`src/rtl/stim_player.sv`:
```
// Stimulus sequencer: a host loads a small table of drive entries with hold
// counts, then the block replays them cycle-accurately onto registered outputs.
module stim_player #(
  parameter int DEPTH = 16,
  parameter int CNT_W = 8
) (
  input  logic                         clock,
  input  logic                         reset,
  input  logic                         ld_valid,
  output logic                         ld_ready,
  input  logic [7:0]                   ld_in1,
  input  logic                         ld_in2,
  input  logic                         ld_in3,
  input  logic [CNT_W-1:0]             ld_rep,
  input  logic                         clear,
  input  logic                         start,
  input  logic                         stop,
  input  logic                         loop,
  output logic [7:0]                   drv_in1,
  output logic                         drv_in2,
  output logic                         drv_in3,
  output logic                         drv_valid,
  output logic                         busy,
  output logic                         done,
  output logic [$clog2(DEPTH+1)-1:0]   count
);

  // state | meaning
  // IDLE  | table loadable, waiting for start
  // PLAY  | sequencing entries; drive outputs follow one cycle behind idx
  typedef enum logic {IDLE, PLAY} state_t;

  localparam int CW = $clog2(DEPTH + 1);
  localparam int IW = $clog2(DEPTH);
  localparam int EW = 10 + CNT_W;

  logic [EW-1:0]    tbl [DEPTH];
  state_t           state, state_nxt;
  logic [IW-1:0]    idx, idx_nxt;
  logic [CNT_W-1:0] hc, hc_nxt;
  logic             loop_q, loop_nxt;
  logic             fin_q, fin_nxt;
  logic [CW-1:0]    count_nxt;
  logic             load_en;
  logic             last;
  logic             drv_valid_nxt;
  logic [EW-1:0]    cur;
  logic [EW-1:0]    nxt_ent;
  logic [EW-1:0]    first_ent;

  assign busy      = (state == PLAY);
  assign ld_ready  = !busy && (count < CW'(DEPTH)) && !clear && !start;
  assign load_en   = ld_valid && ld_ready;
  assign cur       = tbl[idx];
  assign nxt_ent   = tbl[idx + IW'(1)];
  assign first_ent = tbl[0];
  assign last      = ({1'b0, idx} == (count - CW'(1)));

  // Drive stage is registered from the current entry, so it trails idx by one cycle.
  assign drv_valid_nxt = (state == PLAY) && !stop;

  always_comb begin
    state_nxt = state;
    idx_nxt   = idx;
    hc_nxt    = hc;
    loop_nxt  = loop_q;
    fin_nxt   = 1'b0;
    count_nxt = count;

    if (!busy && clear)
      count_nxt = '0;
    else if (load_en)
      count_nxt = count + CW'(1);

    case (state)
      IDLE: begin
        if (start && !stop) begin
          // A same-cycle clear empties the table first, so this is an empty start.
          if (count == '0 || clear) begin
            fin_nxt = 1'b1;
          end else begin
            state_nxt = PLAY;
            loop_nxt  = loop;
            idx_nxt   = '0;
            hc_nxt    = first_ent[CNT_W-1:0];
          end
        end
      end
      PLAY: begin
        if (stop) begin
          state_nxt = IDLE;
        end else if (hc != '0) begin
          hc_nxt = hc - CNT_W'(1);
        end else if (!last) begin
          idx_nxt = idx + IW'(1);
          hc_nxt  = nxt_ent[CNT_W-1:0];
        end else if (loop_q) begin
          idx_nxt = '0;
          hc_nxt  = first_ent[CNT_W-1:0];
        end else begin
          state_nxt = IDLE;
          fin_nxt   = 1'b1;
        end
      end
      default: state_nxt = IDLE;
    endcase
  end

  always_ff @(posedge clock or posedge reset) begin
    if (reset) begin
      state     <= IDLE;
      idx       <= '0;
      hc        <= '0;
      loop_q    <= 1'b0;
      fin_q     <= 1'b0;
      done      <= 1'b0;
      count     <= '0;
      drv_valid <= 1'b0;
      drv_in1   <= '0;
      drv_in2   <= 1'b0;
      drv_in3   <= 1'b0;
    end else begin
      state     <= state_nxt;
      idx       <= idx_nxt;
      hc        <= hc_nxt;
      loop_q    <= loop_nxt;
      fin_q     <= fin_nxt;
      done      <= fin_q;
      count     <= count_nxt;
      drv_valid <= drv_valid_nxt;
      {drv_in1, drv_in2, drv_in3} <= drv_valid_nxt ? cur[EW-1:CNT_W] : 10'd0;
    end
  end

  // Table storage is deliberately not reset.
  always_ff @(posedge clock) begin
    if (load_en)
      tbl[count[IW-1:0]] <= {ld_in1, ld_in2, ld_in3, ld_rep};
  end

endmodule

```
`config.mk`:
```
export PLATFORM = ihp-sg13g2
export DESIGN_NAME = stim_player
export DESIGN_NICKNAME = d
export VERILOG_FILES = /design/src/rtl/stim_player.sv
export SDC_FILE = /design/constraint.sdc
export NUM_CORES = 1
export LEC_CHECK = 0
export ABC_AREA = 1
export BUFFER_PORTS_ARGS = -buffer_cell sg13g2_buf_4
export CORE_UTILIZATION = 40
export CTS_CLUSTER_SIZE = 6
export DETAILED_ROUTE_END_ITERATION = 7
export PLACE_DENSITY_LB_ADDON = 0.12
export SETUP_SLACK_MARGIN = 0.3
export SYNTH_ARGS = -nofsm -noshare
export SYNTH_HDL_FRONTEND = slang
export SYNTH_SLANG_ARGS = --single-unit
```
`constraint.sdc`:
```
create_clock -name clock -period 1.21 [get_ports clock]
set_input_delay 0.121 -clock clock [delete_from_list [all_inputs] [get_ports clock]]
set_output_delay 0.121 -clock clock [all_outputs]
set_load 0.01 [all_outputs]
```
`ihp-sg13g2_excerpts/config.mk`:
```
# Excerpt of ihp-sg13g2/config.mk
# The design's config.mk overrides what is set with ?=.
export DONT_USE_CELLS += \
sg13g2_lgcp_1 \
sg13g2_sighold \
sg13g2_slgcp_1 \
sg13g2_dfrbp_2
export MIN_ROUTING_LAYER    ?= Metal2
export MAX_ROUTING_LAYER    ?= Metal5
```
`ihp-sg13g2_excerpts/tech.lef`:
```
# Excerpt of ihp-sg13g2/lef/sg13g2_tech.lef
LAYER Metal2
  TYPE ROUTING ;
  DIRECTION VERTICAL ;
  PITCH 0.48 ;
  WIDTH 0.20 ;
END Metal2
LAYER Metal3
  TYPE ROUTING ;
  DIRECTION HORIZONTAL ;
  PITCH 0.42 ;
  WIDTH 0.20 ;
END Metal3
LAYER Metal4
  TYPE ROUTING ;
  DIRECTION VERTICAL ;
  PITCH 0.48 ;
  WIDTH 0.20 ;
END Metal4
LAYER Metal5
  TYPE ROUTING ;
  DIRECTION HORIZONTAL ;
  PITCH 0.42 ;
  WIDTH 0.20 ;
END Metal5
# Excerpt of ihp-sg13g2/lef/sg13g2_stdcell.lef
SITE CoreSite
  CLASS CORE ;
  SIZE 0.48 BY 3.78 ;
END CoreSite
```
`ihp-sg13g2_excerpts/setRC.tcl`:
```
# Excerpt of ihp-sg13g2/setRC.tcl
# Resistance in kohm and capacitance in pF, per um of wire. Final timing uses extracted values instead.
set_layer_rc -layer Metal2 -resistance 2.53519E-03 -capacitance 1.69121E-04
set_layer_rc -layer Metal3 -resistance 1.54329E-03 -capacitance 1.82832E-04
set_layer_rc -layer Metal4 -resistance 6.31424E-04 -capacitance 1.66454E-04
set_layer_rc -layer Metal5 -resistance 6.84051E-04 -capacitance 8.57431E-05
set_wire_rc -signal -resistance 2.07259E-03 -capacitance 1.73072E-04
set_wire_rc -clock -resistance 2.48603E-03 -capacitance 1.44812E-04
```
`ihp-sg13g2_excerpts/cells.lib`:
```
/* An excerpt, not the whole library; the values are those that the flow read. It holds, for a
   selection of cell families, the type with the most total area after synthesis of the first run.
   Some cells of the worst setup path after layout of the first run are included. Delay tables are
   given for some arcs of that path, cut to the rows and columns near its slews and loads. Where
   several tables fit an arc's edges, the slowest sets its delay; tables that set no delay on this
   path are left out. Further tables are examples, with their first few index points only.
   Everything else is left out. */
/* ihp-sg13g2/lib/sg13g2_stdcell_typ_1p20V_25C.lib */
library (sg13g2_stdcell_typ_1p20V_25C) {
  delay_model : table_lookup;
  capacitive_load_unit (1,pf);
  leakage_power_unit : "1pW";
  time_unit : "1ns";
  voltage_unit : "1V";
  input_threshold_pct_fall : 50;
  input_threshold_pct_rise : 50;
  nom_temperature : 25;
  nom_voltage : 1.2;
  output_threshold_pct_fall : 50;
  output_threshold_pct_rise : 50;
  slew_lower_threshold_pct_fall : 20;
  slew_lower_threshold_pct_rise : 20;
  slew_upper_threshold_pct_fall : 80;
  slew_upper_threshold_pct_rise : 80;
  operating_conditions (sg13g2_stdcell_typ_1p20V_25C) {
    process : 1;
    temperature : 25;
    voltage : 1.2;
  }
  lu_table_template (TIMING_DELAY_7x7ds1) {
    variable_1 : input_net_transition;
    variable_2 : total_output_net_capacitance;
  }
  power_lut_template (passive_POWER_7x1ds1) {
    variable_1 : input_transition_time;
  }
  cell (sg13g2_a21oi_2) {
    area : 14.5152;
    pin (Y) {
      direction : "output";
      function : "!((A1*A2)+B1)";
      max_capacitance : 0.6;
      timing () {
        related_pin : "B1";
        timing_sense : negative_unate;
        timing_type : combinational;
        when : "(A1 * !A2)";
        cell_fall (TIMING_DELAY_7x7ds1) {
          index_1 ("0.0186, 0.0966, 0.174");
          index_2 ("0.001, 0.0468");
          values ( \
            "0.0200406, 0.0739098", \
            "0.0394624, 0.119988", \
            "0.0497939, 0.154382" \
          );
        }
      }
    }
    pin (A1) {
      direction : "input";
      capacitance : 0.00581304;
      rise_capacitance : 0.00575811;
      fall_capacitance : 0.00586796;
    }
    pin (A2) {
      direction : "input";
      capacitance : 0.00608028;
      rise_capacitance : 0.00617136;
      fall_capacitance : 0.0059892;
    }
    pin (B1) {
      direction : "input";
      capacitance : 0.00564011;
      rise_capacitance : 0.00578165;
      fall_capacitance : 0.00549856;
    }
  }
  cell (sg13g2_a22oi_1) {
    area : 10.8486;
    cell_leakage_power : 138.865;
    pin (Y) {
      direction : "output";
      function : "!((A1*A2)+(B1*B2))";
      max_capacitance : 0.3;
    }
    pin (A1) {
      direction : "input";
      capacitance : 0.00310361;
      rise_capacitance : 0.00308057;
      fall_capacitance : 0.00312665;
    }
    pin (A2) {
      direction : "input";
      capacitance : 0.00309569;
      rise_capacitance : 0.00314706;
      fall_capacitance : 0.00304433;
    }
    pin (B1) {
      direction : "input";
      capacitance : 0.00303787;
      rise_capacitance : 0.00317505;
      fall_capacitance : 0.0029007;
    }
    pin (B2) {
      direction : "input";
      capacitance : 0.00301539;
      rise_capacitance : 0.00307879;
      fall_capacitance : 0.002952;
    }
  }
  cell (sg13g2_buf_1) {
    area : 7.2576;
    pin (X) {
      direction : "output";
      function : "A";
      max_capacitance : 0.3;
      timing () {
        related_pin : "A";
        timing_sense : positive_unate;
        timing_type : combinational;
        cell_fall (TIMING_DELAY_7x7ds1) {
          index_1 ("0.0186, 0.0966, 0.174");
          index_2 ("0.001, 0.0234");
          values ( \
            "0.0526983, 0.107891", \
            "0.0854813, 0.142136", \
            "0.105421, 0.163464" \
          );
        }
      }
    }
    pin (A) {
      direction : "input";
      capacitance : 0.00226339;
      rise_capacitance : 0.00229273;
      fall_capacitance : 0.00223405;
    }
  }
  cell (sg13g2_dfrbpq_1) {
    area : 48.9888;
    cell_leakage_power : 510.516;
    pin (Q) {
      direction : "output";
      function : "IQ";
      max_capacitance : 0.3;
    }
    pin (CLK) {
      direction : "input";
      capacitance : 0.00276968;
      rise_capacitance : 0.00296935;
      fall_capacitance : 0.00253673;
      internal_power () {
        rise_power (passive_POWER_7x1ds1) {
          index_1 ("0.0186, 0.0966");
          values ( \
            "0.0110468, 0.0106605" \
          );
        }
      }
    }
    pin (D) {
      direction : "input";
      capacitance : 0.00141962;
      rise_capacitance : 0.00140953;
      fall_capacitance : 0.00142972;
    }
    pin (RESET_B) {
      direction : "input";
      capacitance : 0.00508666;
      rise_capacitance : 0.00509659;
      fall_capacitance : 0.00507838;
    }
    ff (IQ,IQN) {
      clear : "RESET_B'";
      clocked_on : "CLK";
      next_state : "D";
    }
  }
  cell (sg13g2_dfrbpq_2) {
    area : 50.8032;
    pin (Q) {
      direction : "output";
      function : "IQ";
      max_capacitance : 0.6;
      timing () {
        related_pin : "CLK";
        timing_sense : non_unate;
        timing_type : rising_edge;
        cell_fall (TIMING_DELAY_7x7ds1) {
          index_1 ("0.0186, 0.0966");
          index_2 ("0.001, 0.0468, 0.078");
          values ( \
            "0.166796, 0.229169, 0.264228", \
            "0.204373, 0.266674, 0.301771" \
          );
        }
      }
    }
    pin (CLK) {
      direction : "input";
      capacitance : 0.00277906;
      rise_capacitance : 0.00297907;
      fall_capacitance : 0.00254571;
    }
    pin (D) {
      direction : "input";
      capacitance : 0.00142328;
      rise_capacitance : 0.00141333;
      fall_capacitance : 0.00143324;
    }
    pin (RESET_B) {
      direction : "input";
      capacitance : 0.00513072;
      rise_capacitance : 0.00514108;
      fall_capacitance : 0.00512209;
    }
    ff (IQ,IQN) {
      clear : "RESET_B'";
      clocked_on : "CLK";
      next_state : "D";
    }
  }
  cell (sg13g2_nand2_1) {
    area : 7.2576;
    cell_leakage_power : 81.2456;
    pin (Y) {
      direction : "output";
      function : "!(A*B)";
      max_capacitance : 0.3;
    }
    pin (A) {
      direction : "input";
      capacitance : 0.00288593;
      rise_capacitance : 0.00292764;
      fall_capacitance : 0.00284422;
    }
    pin (B) {
      direction : "input";
      capacitance : 0.00297812;
      rise_capacitance : 0.00309603;
      fall_capacitance : 0.0028602;
    }
  }
  cell (sg13g2_nand2_2) {
    area : 10.8864;
    pin (Y) {
      direction : "output";
      function : "!(A*B)";
      max_capacitance : 0.6;
      timing () {
        related_pin : "A";
        timing_sense : negative_unate;
        timing_type : combinational;
        cell_fall (TIMING_DELAY_7x7ds1) {
          index_1 ("0.0186, 0.0966, 0.174");
          index_2 ("0.001, 0.0468, 0.078");
          values ( \
            "0.027759, 0.128487, 0.194985", \
            "0.0486642, 0.169885, 0.237191", \
            "0.0604594, 0.205843, 0.277278" \
          );
        }
      }
    }
    pin (A) {
      direction : "input";
      capacitance : 0.00559162;
      rise_capacitance : 0.00568422;
      fall_capacitance : 0.00549903;
    }
    pin (B) {
      direction : "input";
      capacitance : 0.00571313;
      rise_capacitance : 0.00595231;
      fall_capacitance : 0.00547395;
    }
  }
  cell (sg13g2_o21ai_1) {
    area : 9.072;
    cell_leakage_power : 126.64;
    pin (Y) {
      direction : "output";
      function : "!((A1+A2)*B1)";
      max_capacitance : 0.3;
    }
    pin (A1) {
      direction : "input";
      capacitance : 0.00337155;
      rise_capacitance : 0.00346418;
      fall_capacitance : 0.00327892;
    }
    pin (A2) {
      direction : "input";
      capacitance : 0.0033406;
      rise_capacitance : 0.00352754;
      fall_capacitance : 0.00315366;
    }
    pin (B1) {
      direction : "input";
      capacitance : 0.00320963;
      rise_capacitance : 0.00329962;
      fall_capacitance : 0.00311964;
    }
  }
}
```
* The excerpt's cells in the synthesized netlist of the first run *
instances and area
  cell type                      count  total area (sq um)
  dfrbpq_1                       320    15676.4
  nand2_1                        443    3215.1
  o21ai_1                        298    2703.5
  a22oi_1                        94     1019.8
  buf_1                          45     326.6
  nand2_2                        24     261.3
  a21oi_2                        1      14.5
  types not in the excerpt (22)  365    3494.5
  all cells                      1590   26711.7

* Cell delays on the worst setup path of the routed design of the first run *
With extracted wires. A load is pins plus wire; the timer also models wire resistance, so a delay can differ from the table's value at that load.

start of the path
  path type = register -> register
  clock arrival at the launching flip-flop = 0.3465 ns

arcs
  cell type  pins    transitions  wire delay to the input (ns)  slew at the input (ns)  fanout  load (pF)  arc delay (ns)  output arrival (ns)
  dfrbpq_2   CLK->Q  rise->fall   0.0000                        0.0243                  3       0.0180     0.1925          0.5390
  nor2_2     A->Y    fall->rise   0.0004                        0.0404                  4       0.0252     0.1199          0.6593
  nand2_2    A->Y    rise->fall   0.0002                        0.1190                  1       0.0087     0.0735          0.7330
  nand2_2    A->Y    fall->rise   0.0001                        0.0532                  2       0.0091     0.0422          0.7753
  nand3_1    A->Y    rise->fall   0.0001                        0.0339                  1       0.0070     0.0857          0.8610
  a21oi_2    A2->Y   fall->rise   0.0001                        0.0809                  2       0.0106     0.1023          0.9634
  nand2_2    A->Y    rise->fall   0.0001                        0.0718                  4       0.0337     0.1236          1.0871
  o21ai_1    A1->Y   fall->rise   0.0003                        0.1157                  2       0.0103     0.1678          1.2552
  nand2_2    B->Y    rise->fall   0.0001                        0.1375                  6       0.0333     0.1502          1.4055
  buf_1      A->X    fall->fall   0.0006                        0.1203                  1       0.0093     0.1126          1.5186
  nor2_2     B->Y    fall->rise   0.0002                        0.0400                  1       0.0092     0.0628          1.5816
  a21oi_2    B1->Y   rise->fall   0.0001                        0.0568                  1       0.0079     0.0397          1.6214

end of the path
  arrival = 1.6215 ns
  data required time = 1.4314 ns
  setup slack = -0.1901 ns

==> results of run 1 <==
[cell usage after synthesis]
| master | instances |
|---|---|
| nand3b_1 | 2 |
| nand2b_1 | 7 |
| buf_4 | 20 |
| nand2_1 | 443 |
| xnor2_1 | 6 |
| nor4_2 | 1 |
| o21ai_1 | 298 |
| inv_4 | 1 |
| xor2_1 | 3 |
| nor3_1 | 5 |
| nor2_1 | 32 |
| buf_8 | 2 |
| buf_1 | 45 |
| dfrbpq_1 | 320 |
| a21oi_1 | 28 |
| a21oi_2 | 1 |
| inv_1 | 42 |
| nor2b_1 | 5 |
| buf_16 | 2 |
| a22oi_1 | 94 |
| nor2_2 | 7 |
| nand2_2 | 24 |
| nor3_2 | 3 |
| nand2b_2 | 2 |
| nand4_1 | 41 |
| tiehi | 1 |
| nand3_1 | 86 |
| buf_2 | 66 |
| inv_2 | 3 |
[worst max path at each step]
stage,cells past startpoint,endpoint,startpoint,slack [ps]
floorplan,16,hc[2],count[0],-100
global placement,10,drv_in1[5],idx[1],-310
detailed placement,10,drv_in1[5],idx[1],-320
CTS,15,hc[1],count[0],-130
global route,11,idx[0],count[1],-330
finish,11,idx[0],count[1],-190
[metal layers]
layer	share of wire	routed length [µm]
Metal5	0.00063	40
Metal4	0.022	1390
Metal3	0.44	28100
Metal2	0.53	33800
[flip-flops by register name (all words and copies together) (netlist names)]
name       count
busy           1
done           1
count          5
loop_q         1
fin_q          1
hc             8
tbl          288
drv_in1        8
drv_in2        1
drv_in3        1
idx            4
drv_valid      1
[timing repair]
item                                   4_1_cts  5_1_grt
endpoints found under the hold margin        6        0
setup buffers                               61       24
setup endpoints to repair                  323      325
gates resized for setup                    313      143
pin swaps                                   65       64
hold buffers                                 5        0
[final cells by class]
cell class | instances | area share
flip-flops and latches | 320 | 0.392
multi-input cells | 1088 | 0.249
tie cells | 288 | 0.0522
repair buffers | 445 | 0.230
clock inverters | 1 | 0.000272
clock buffers | 70 | 0.0697
inverters | 46 | 0.00684
[where the power goes]
group | internal, µW | switching, µW
sequential | 15000 | 263
combinational | 4030 | 3710
clock | 7260 | 3520
[cells by family after synthesis]
family / Yosys count / share of synthesized area
compound gates: 421 / 0.149
flops: 320 / 0.587
other cells: 1 / 0.000272
simple gates: 658 / 0.198
xor+xnor: 9 / 0.00489
buf+inv: 181 / 0.0605
[worst max-delay path: stages (launching register included)]
cell	delay, ps
dfrbpq_2	190
nor2_2	120
nand2_2	70
nand2_2	40
nand3_1	90
a21oi_2	100
nand2_2	120
o21ai_1	170
nand2_2	150
buf_1	110
nor2_2	60
a21oi_2	40
[metrics by stage]
step	power, µW	setup slack [ps]	hold WS (ps)	cell area (µm²)	setup TNS (ps)
floorplan	18100	-102	174	29900	-3670
global placement	21000	-307	190	32200	-10150
detailed placement	21100	-325	187	32200	-13080
CTS	33100	-132	15.2	38700	-10780
global route	34900	-334	14.7	40000	-53380
finish	33800	-190	46.1	40000	-29140
==> impl_metrics.yaml, run 1 <==
clock_tree:
  clk_latency_ps: 350
  cts_tree: "built"
  cts_inserted_buffers: 63
  cts_max_level: 3
  cts_root_buf: "buf_8"
  cts_buffer_depth: 3
  clock_sinks: 320
  clkSlewWorstSetupHoldPaths_ps: 30
synthesis:
  ys_seq_area_frac: 0.587
  yosys-top-cells-area: "dfrbpq_1 (59%), nand2_1 (12%), o21ai_1 (10%), a22oi_1 (3.8%), nand3_1 (2.9%)"
  syn_area_um2: 26700
  netlist_instances: 1590
  avgSynthCellArea_um2: 16.8
  ys_ff_latch: 320
  ys_types: 29
  yosysWarnings: 1
  synth_area_leader_cell: "dfrbpq_1"
  synth_top_area_share: 0.587
sta:
  period_share: 1.16
  period_minus_slack_ps: 1400
  hold_viol_final: 0
  max_freq_ghz: 0.714
  fin_ws_ps: -190
  fanout_violations: 0
  slew_violations: 0
  setup_viol: 315
  skew_ps: 13.8
  worst_pin_slew_ps: 330
  rsz0062_at_grt: "yes"
  maxSlewHeadroom: 0.868
global_route:
  grt_pass1_wl_um: 93000
  grt_pass1_vias: 13100
  use_metal4: 0.000843
  globalRouteOverflowTotal: 0
  antenna_found_initial: 0
  grt-busiest-layer: "Metal2"
  grt_max_degree: 9
  grtUsagemetal3: 0.156
  use_metal2: 0.223
  grtUsageTotal: 0.0936
routing:
  final_antenna_net_count: 0
  vias: 12900
  dr.pass1.iters: 5
  drc: 0
  viasPerCell: 5.73
  wire_per_inst_um: 28.0
  initialDrtViolationCount: 638
  routed_wl_um: 63300
pwr:
  p_per_area_nw_per_um2: 845
  leakagePower_uw: 1.94
  ir_drop_mv: 28.3
outcome:
  status: "finished with violations"
  violations: "negative setup slack"
min_path:
  holdPathStages: 3
  min_path_type: "primary input to register"
  hold_end: "tbl[14][11]"
  min_from: "ld_in1[1]"
worst_setup_path:
  ff2ff_path_depth: 11
  endpoint_kind: "register"
  r2r_slack_ps: -190
  arrival_ps: 1620
  crit_required_ps: 1430
  worst_setup_path_start_kind: "register"
  crit_type: "register to register"
  cp_max_fo: 6
  r2r-start: "count[1]"
  r2r-end: "idx[0]"
floorplan:
  row_count: 67
  die_h_um: 293
  start_util: 0.409
  ios: 44
  die_w_um: 293
  n_tap_cell: 0
  die_area_um2: 86100
  core_um2: 65300
cells_and_area:
  diodes: 0
  fin_cells: 2258
  syn_to_final_growth_pct: 49.9
  multi_input_area_um2: 9980
  seqCellArea_um2: 15700
  nFillCells: 3232
  final_cell_mix: "nand2_1 (322), dfrbpq_1 (311), o21ai_1 (298)"
  layout-drive-gt1-share: 0.250
  mostFrequentLayoutCell: "nand2_1"
  layout.nets: 2277
  fin_util: 0.613
place:
  port_buffers: 43
  routabilityCongestion: 0.466
  placedCellCount: 2097
  dp_hpwl_um: 45600
flow_run:
  maxCapViolations: 0
No activity file was read; power rests on OpenSTA's default activity.
==> run 2, diff against run 1 <==
==> constraint.sdc (replaced) <==
create_clock -name clock -period 1.68 [get_ports clock]
set_input_delay 0.168 -clock clock [delete_from_list [all_inputs] [get_ports clock]]
set_output_delay 0.168 -clock clock [all_outputs]
set_load 0.01 [all_outputs]
==> run 2 against run 1 <==
The run now ends clean. Clock-buffer cell count shrank 5. First-iteration DRC count shrank 4.2%. Clock skew shrank 3.9 ps. Flip-flop and latch count is the same. Final cell count shrank 4.3%. Combinational power shrank 51%. Clock power shrank 29%. Critical path type unchanged. Largest cell class unchanged. Largest power group unchanged.
==> impl_metrics.yaml, run 2 (synthesized netlist as in run 1, its figures left out) <==
outcome:
  status: "completed"
routing:
  dr.pass1.iters: 5
  final_antenna_net_count: 0
  drc: 0
  viasPerCell: 5.77
  wire_per_inst_um: 27.7
  vias: 12500
  initialDrtViolationCount: 611
  routed_wl_um: 60000
floorplan:
  die_w_um: 293
  start_util: 0.409
  ios: 44
  die_area_um2: 86100
  row_count: 67
  n_tap_cell: 0
  die_h_um: 293
  core_um2: 65300
clock_tree:
  clkSlewWorstSetupHoldPaths_ps: 20
  clock_sinks: 320
  cts_tree: "built"
  cts_max_level: 3
  cts_buffer_depth: 3
  cts_inserted_buffers: 63
  clk_latency_ps: 350
  cts_root_buf: "buf_8"
worst_setup_path:
  cp.depth: 10
  crit_required_ps: 1880
  r2r_slack_ps: 210
  cp_num_buf_inv: 5
  cp_top_family: "buffers and inverters"
  cp_max_fo: 6
  endpoint_kind: "register"
  crit_type: "register to register"
  ff2ff_path_depth: 10
  critical_path.endpoint: "tbl[6][15]"
  startpoint: "busy"
  arrival_ps: 1670
  path_cells: "nor4_2 -> nand2_2 -> buf_8 -> nor3_2 -> buf_2 -> buf_2 -> nand2_2 -> buf_8 -> buf_1 -> o21ai_1"
  r2r-end: "tbl[6][15]"
  max_stage_delay_ps: 190
  cp_slowest_cell: "dfrbpq_2"
  worst_setup_path_start_kind: "register"
  r2r-start: "busy"
sta:
  fanout_violations: 0
  fin_ws_ps: 207
  fin_setup_tns_ps: 0
  rsz0062_at_grt: "yes"
  maxSlewHeadroom: 0.862
  worst_pin_slew_ps: 345
  skew_ps: 9.94
  period_minus_slack_ps: 1470
  hold_viol_final: 0
  max_freq_ghz: 0.679
  setup_viol: 0
  period_share: 0.877
  slew_violations: 0
place:
  dp_hpwl_um: 44000
  port_buffers: 43
  routabilityCongestion: 0.471
  placedCellCount: 2017
  post-place-ws_ps: 75.0
  placed_area_um2: 30100
global_route:
  antenna_found_initial: 0
  grtUsagemetal3: 0.155
  grt_max_degree: 9
  grt_pass1_wl_um: 89800
  grt_pass1_vias: 12700
  grt-busiest-layer: "Metal2"
  grtUsageTotal: 0.0899
  use_metal2: 0.208
  globalRouteOverflowTotal: 0
  use_metal4: 0.000595
pwr:
  combPwrFrac: 0.167
  p_per_area_nw_per_um2: 639
  pwr-share-seq: 0.490
  ir_drop_mv: 17.2
  leakagePower_uw: 2.11
  clkPwrFrac: 0.343
  sw_frac_of_total: 0.225
  intPower_uw: 17400
  total_switching_power_uw: 5060
cells_and_area:
  seqCellArea_um2: 15700
  multi_input_area_um2: 9560
  nFillCells: 3584
  final_cell_mix: "nand2_1 (421), dfrbpq_1 (310), o21ai_1 (298)"
  diodes: 0
  layout.nets: 2186
  largest_reg_flops: 288
  fin_cells: 2162
  layout-drive-gt1-share: 0.167
  stdcell_area_um2: 35200
  mostFrequentLayoutCell: "nand2_1"
  syn_to_final_growth_pct: 31.8
flow_run:
  maxCapViolations: 0
min_path:
  min_path_type: "primary input to register"
## run 2: changes by cell type in the layout (fill, tap and decap cells not counted), sizes merged
cell	delta
buf	-94
dlygate4sd3	-2
## run 2: worst min-delay path: stages
cell and delay [ps]:
buf_4 60, inv_1 50, o21ai_1 70
## run 2: repair_timing
action	in CTS	in global routing
setup buffers	33	43
setup endpoints to repair	257	262
cloned	0	0
hold buffers	3	0
pin swaps	20	39
hold endpoints to repair	3	0
gates resized for setup	60	200
## run 2: power by group through the flow
stage,registers [µW],logic [µW],clock network (µW)
detailed placement,11100,3430,0
floorplan,11000,2040,0
finish,11000,3760,7710
global placement,11100,3430,0
CTS,11000,3560,7770
global route,11000,4180,8060
## run 2: cell type report
cell class	instances	area share
clock buffers	65	0.0782
tie cells	288	0.0594
repair buffers	354	0.137
clock inverters	1	0.000309
inverters	46	0.00768
flip-flops and latches	320	0.446
multi-input cells	1088	0.272
## run 2: metal layers
metal   routed length (µm)  vias up
Metal1                   -     6526
Metal2               30800     5801
Metal3               28100      152
Metal4                1100        0
Metal5                   0        -
## run 2: how the worst min path moves through the flow
stage | slack, ps | startpoint | cells after the start | to
after floorplan | 180 | fin_q | 0 | done
after global placement | 190 | fin_q | 0 | done
after detailed placement | 180 | fin_q | 0 | done
after CTS | 20 | ld_valid | 3 | count[0]
after global routing | 10 | ld_valid | 3 | count[0]
final | 40 | ld_in1[2] | 3 | tbl[12][12]
## run 2: stage by stage
step / hold WS (ps) / util / power, µW
2_1_floorplan: 184 / - / 13100
3_3_place_gp: 186 / 0.461 / 14500
3_5_place_dp: 184 / 0.461 / 14500
4_1_cts: 17.3 / 0.512 / 22400
5_1_grt: 12.9 / 0.539 / 23300
6_report: 37.2 / 0.539 / 22500
==> run 3, diff against run 2 <==
==> constraint.sdc (replaced) <==
create_clock -name clock -period 1.4 [get_ports clock]
set_input_delay 0.14 -clock clock [delete_from_list [all_inputs] [get_ports clock]]
set_output_delay 0.14 -clock clock [all_outputs]
set_load 0.01 [all_outputs]
==> run 3 against run 2 <==
The run now ends with negative setup slack unresolved. Global-route usage up 0.38 points. Combinational power up 37%. Clock power up 21%. Design area up 10%. Critical path type unchanged. Register-to-register slack worse by 210 ps. Worst hold slack better by 6.6 ps.
==> impl_metrics.yaml, run 3 (synthesized netlist as in run 1, its figures left out) <==
clock_tree:
  cts_buffer_depth: 3
  clkSlewWorstSetupHoldPaths_ps: 20
  cts_tree: "built"
  clock_sinks: 320
  cts_root_buf: "buf_8"
  cts_inserted_buffers: 63
  clk_latency_ps: 340
  cts_max_level: 3
flow_run:
  maxCapViolations: 0
worst_setup_path:
  cp_slowest_cell: "dfrbpq_2"
  arrival_ps: 1630
  max_stage_delay_ps: 200
  cp_max_fo: 5
  r2r_slack_ps: -2
  cp_num_buf_inv: 4
  endpoint_kind: "register"
  crit_type: "register to register"
  worst_setup_path_start_kind: "register"
  crit_required_ps: 1620
  path_cells: "buf_1 -> buf_1 -> xor2_1 -> nand2_2 -> a21oi_2 -> nand2_2 -> buf_8 -> buf_8 -> nand3_1 -> nand3_1 -> nand2_1 -> nand2_1 -> nand2_1"
  cp_top_family: "simple AND/OR/NAND/NOR gates"
  crit_top_cell: "nand2_1"
routing:
  routed_wl_um: 62500
  viasPerCell: 5.76
  drc: 0
  initialDrtViolationCount: 626
  vias: 12700
  wire_per_inst_um: 28.4
  dr.pass1.iters: 7
  final_antenna_net_count: 0
cells_and_area:
  largest_reg_flops: 288
  syn_to_final_growth_pct: 45.5
  fin_util: 0.595
  multi_input_area_um2: 9980
  seqCellArea_um2: 15700
  final_cell_mix: "dfrbpq_1 (313), nand2_1 (306), o21ai_1 (298)"
  layout-drive-gt1-share: 0.244
  stdcell_area_um2: 38900
  nFillCells: 3318
  diodes: 0
  mostFrequentLayoutCell: "dfrbpq_1"
  layout.nets: 2216
sta:
  skew_ps: 8.72
  setup_viol: 1
  hold_viol_final: 0
  fanout_violations: 0
  worst_pin_slew_ps: 284
  fin_setup_tns_ps: -1.89
  fin_ws_ps: -1.89
  slew_violations: 0
  maxSlewHeadroom: 0.887
  period_minus_slack_ps: 1400
  max_freq_ghz: 0.713
  period_share: 1.00
  rsz0062_at_grt: "yes"
pwr:
  leakagePower_uw: 1.98
  p_per_area_nw_per_um2: 713
  power.total_uw: 27700
  ir_drop_mv: 29.9
floorplan:
  n_tap_cell: 0
  row_count: 67
  core_um2: 65300
  die_h_um: 293
  ios: 44
  start_util: 0.409
  die_w_um: 293
  die_area_um2: 86100
global_route:
  globalRouteOverflowTotal: 0
  grt_pass1_vias: 13200
  grtUsageTotal: 0.0937
  antenna_found_initial: 0
  grt_pass1_wl_um: 93600
  grt_max_degree: 9
place:
  post-place-ws_ps: -74.1
  dp_hpwl_um: 44700
  port_buffers: 43
  routabilityCongestion: 0.464
  placed_area_um2: 31100
outcome:
  violations: "negative setup slack"
  status: "finished with violations"
min_path:
  min_path_type: "primary input to register"
## run 3: stage by stage
stage	hold WS (ps)	cells
2_1_floorplan	184	1877
3_3_place_gp	189	2052
3_5_place_dp	191	2053
4_1_cts	7.40	2193
5_1_grt	10.5	2202
6_report	43.7	2202
## run 3: worst paths after layout
kind | startpoint | endpoint | cells past startpoint
worst min-delay path | ld_in1[4] | tbl[2][14] | 3
worst max-delay path | count[0] | hc[1] | 13
max in group asynchronous | reset | drv_in1[1] | 4
min in group asynchronous | reset | busy | 2
worst min register to register | fin_q | done | 0
worst max register to register | count[0] | hc[1] | 13
## run 3: layout make-up
class / count / area share
sequential: 320 / 0.404
clock buffer: 75 / 0.0727
multi-input combinational: 1088 / 0.257
tie: 288 / 0.0538
inverter: 46 / 0.00700
timing repair buffer: 384 / 0.206
clock inverter: 1 / 0.000280
## run 3: report_power, final
group          internal (µW)  switching (µW)  total, µW
clock                   6320            3010       9330
sequential             13000             249      13200
combinational           2200            2950       5150
## run 3: worst register-to-register path: cells and delay by family (launching register included)
family,cells,stage delay [ps]
buffers and inverters,4,400
and+or+nand+nor,7,490
DFF,1,200
xor gates and xnor gates,1,130
AOI/OAI and AO/OA,1,70
## run 3: metal layers
metal | routed length (µm) | part of all wire | track usage
Metal4 | 1420 | 0.023 | 0.000298
Metal2 | 33500 | 0.54 | 0.224
Metal3 | 27500 | 0.44 | 0.156
Metal5 | 21 | 0.00034 | 0
## run 3: repair_timing
action	in CTS	in global routing
pin swaps	40	44
hold endpoints to repair	4	0
resized for setup	323	153
setup buffers	60	9
hold buffers	4	0
endpoints found under the setup margin	311	319
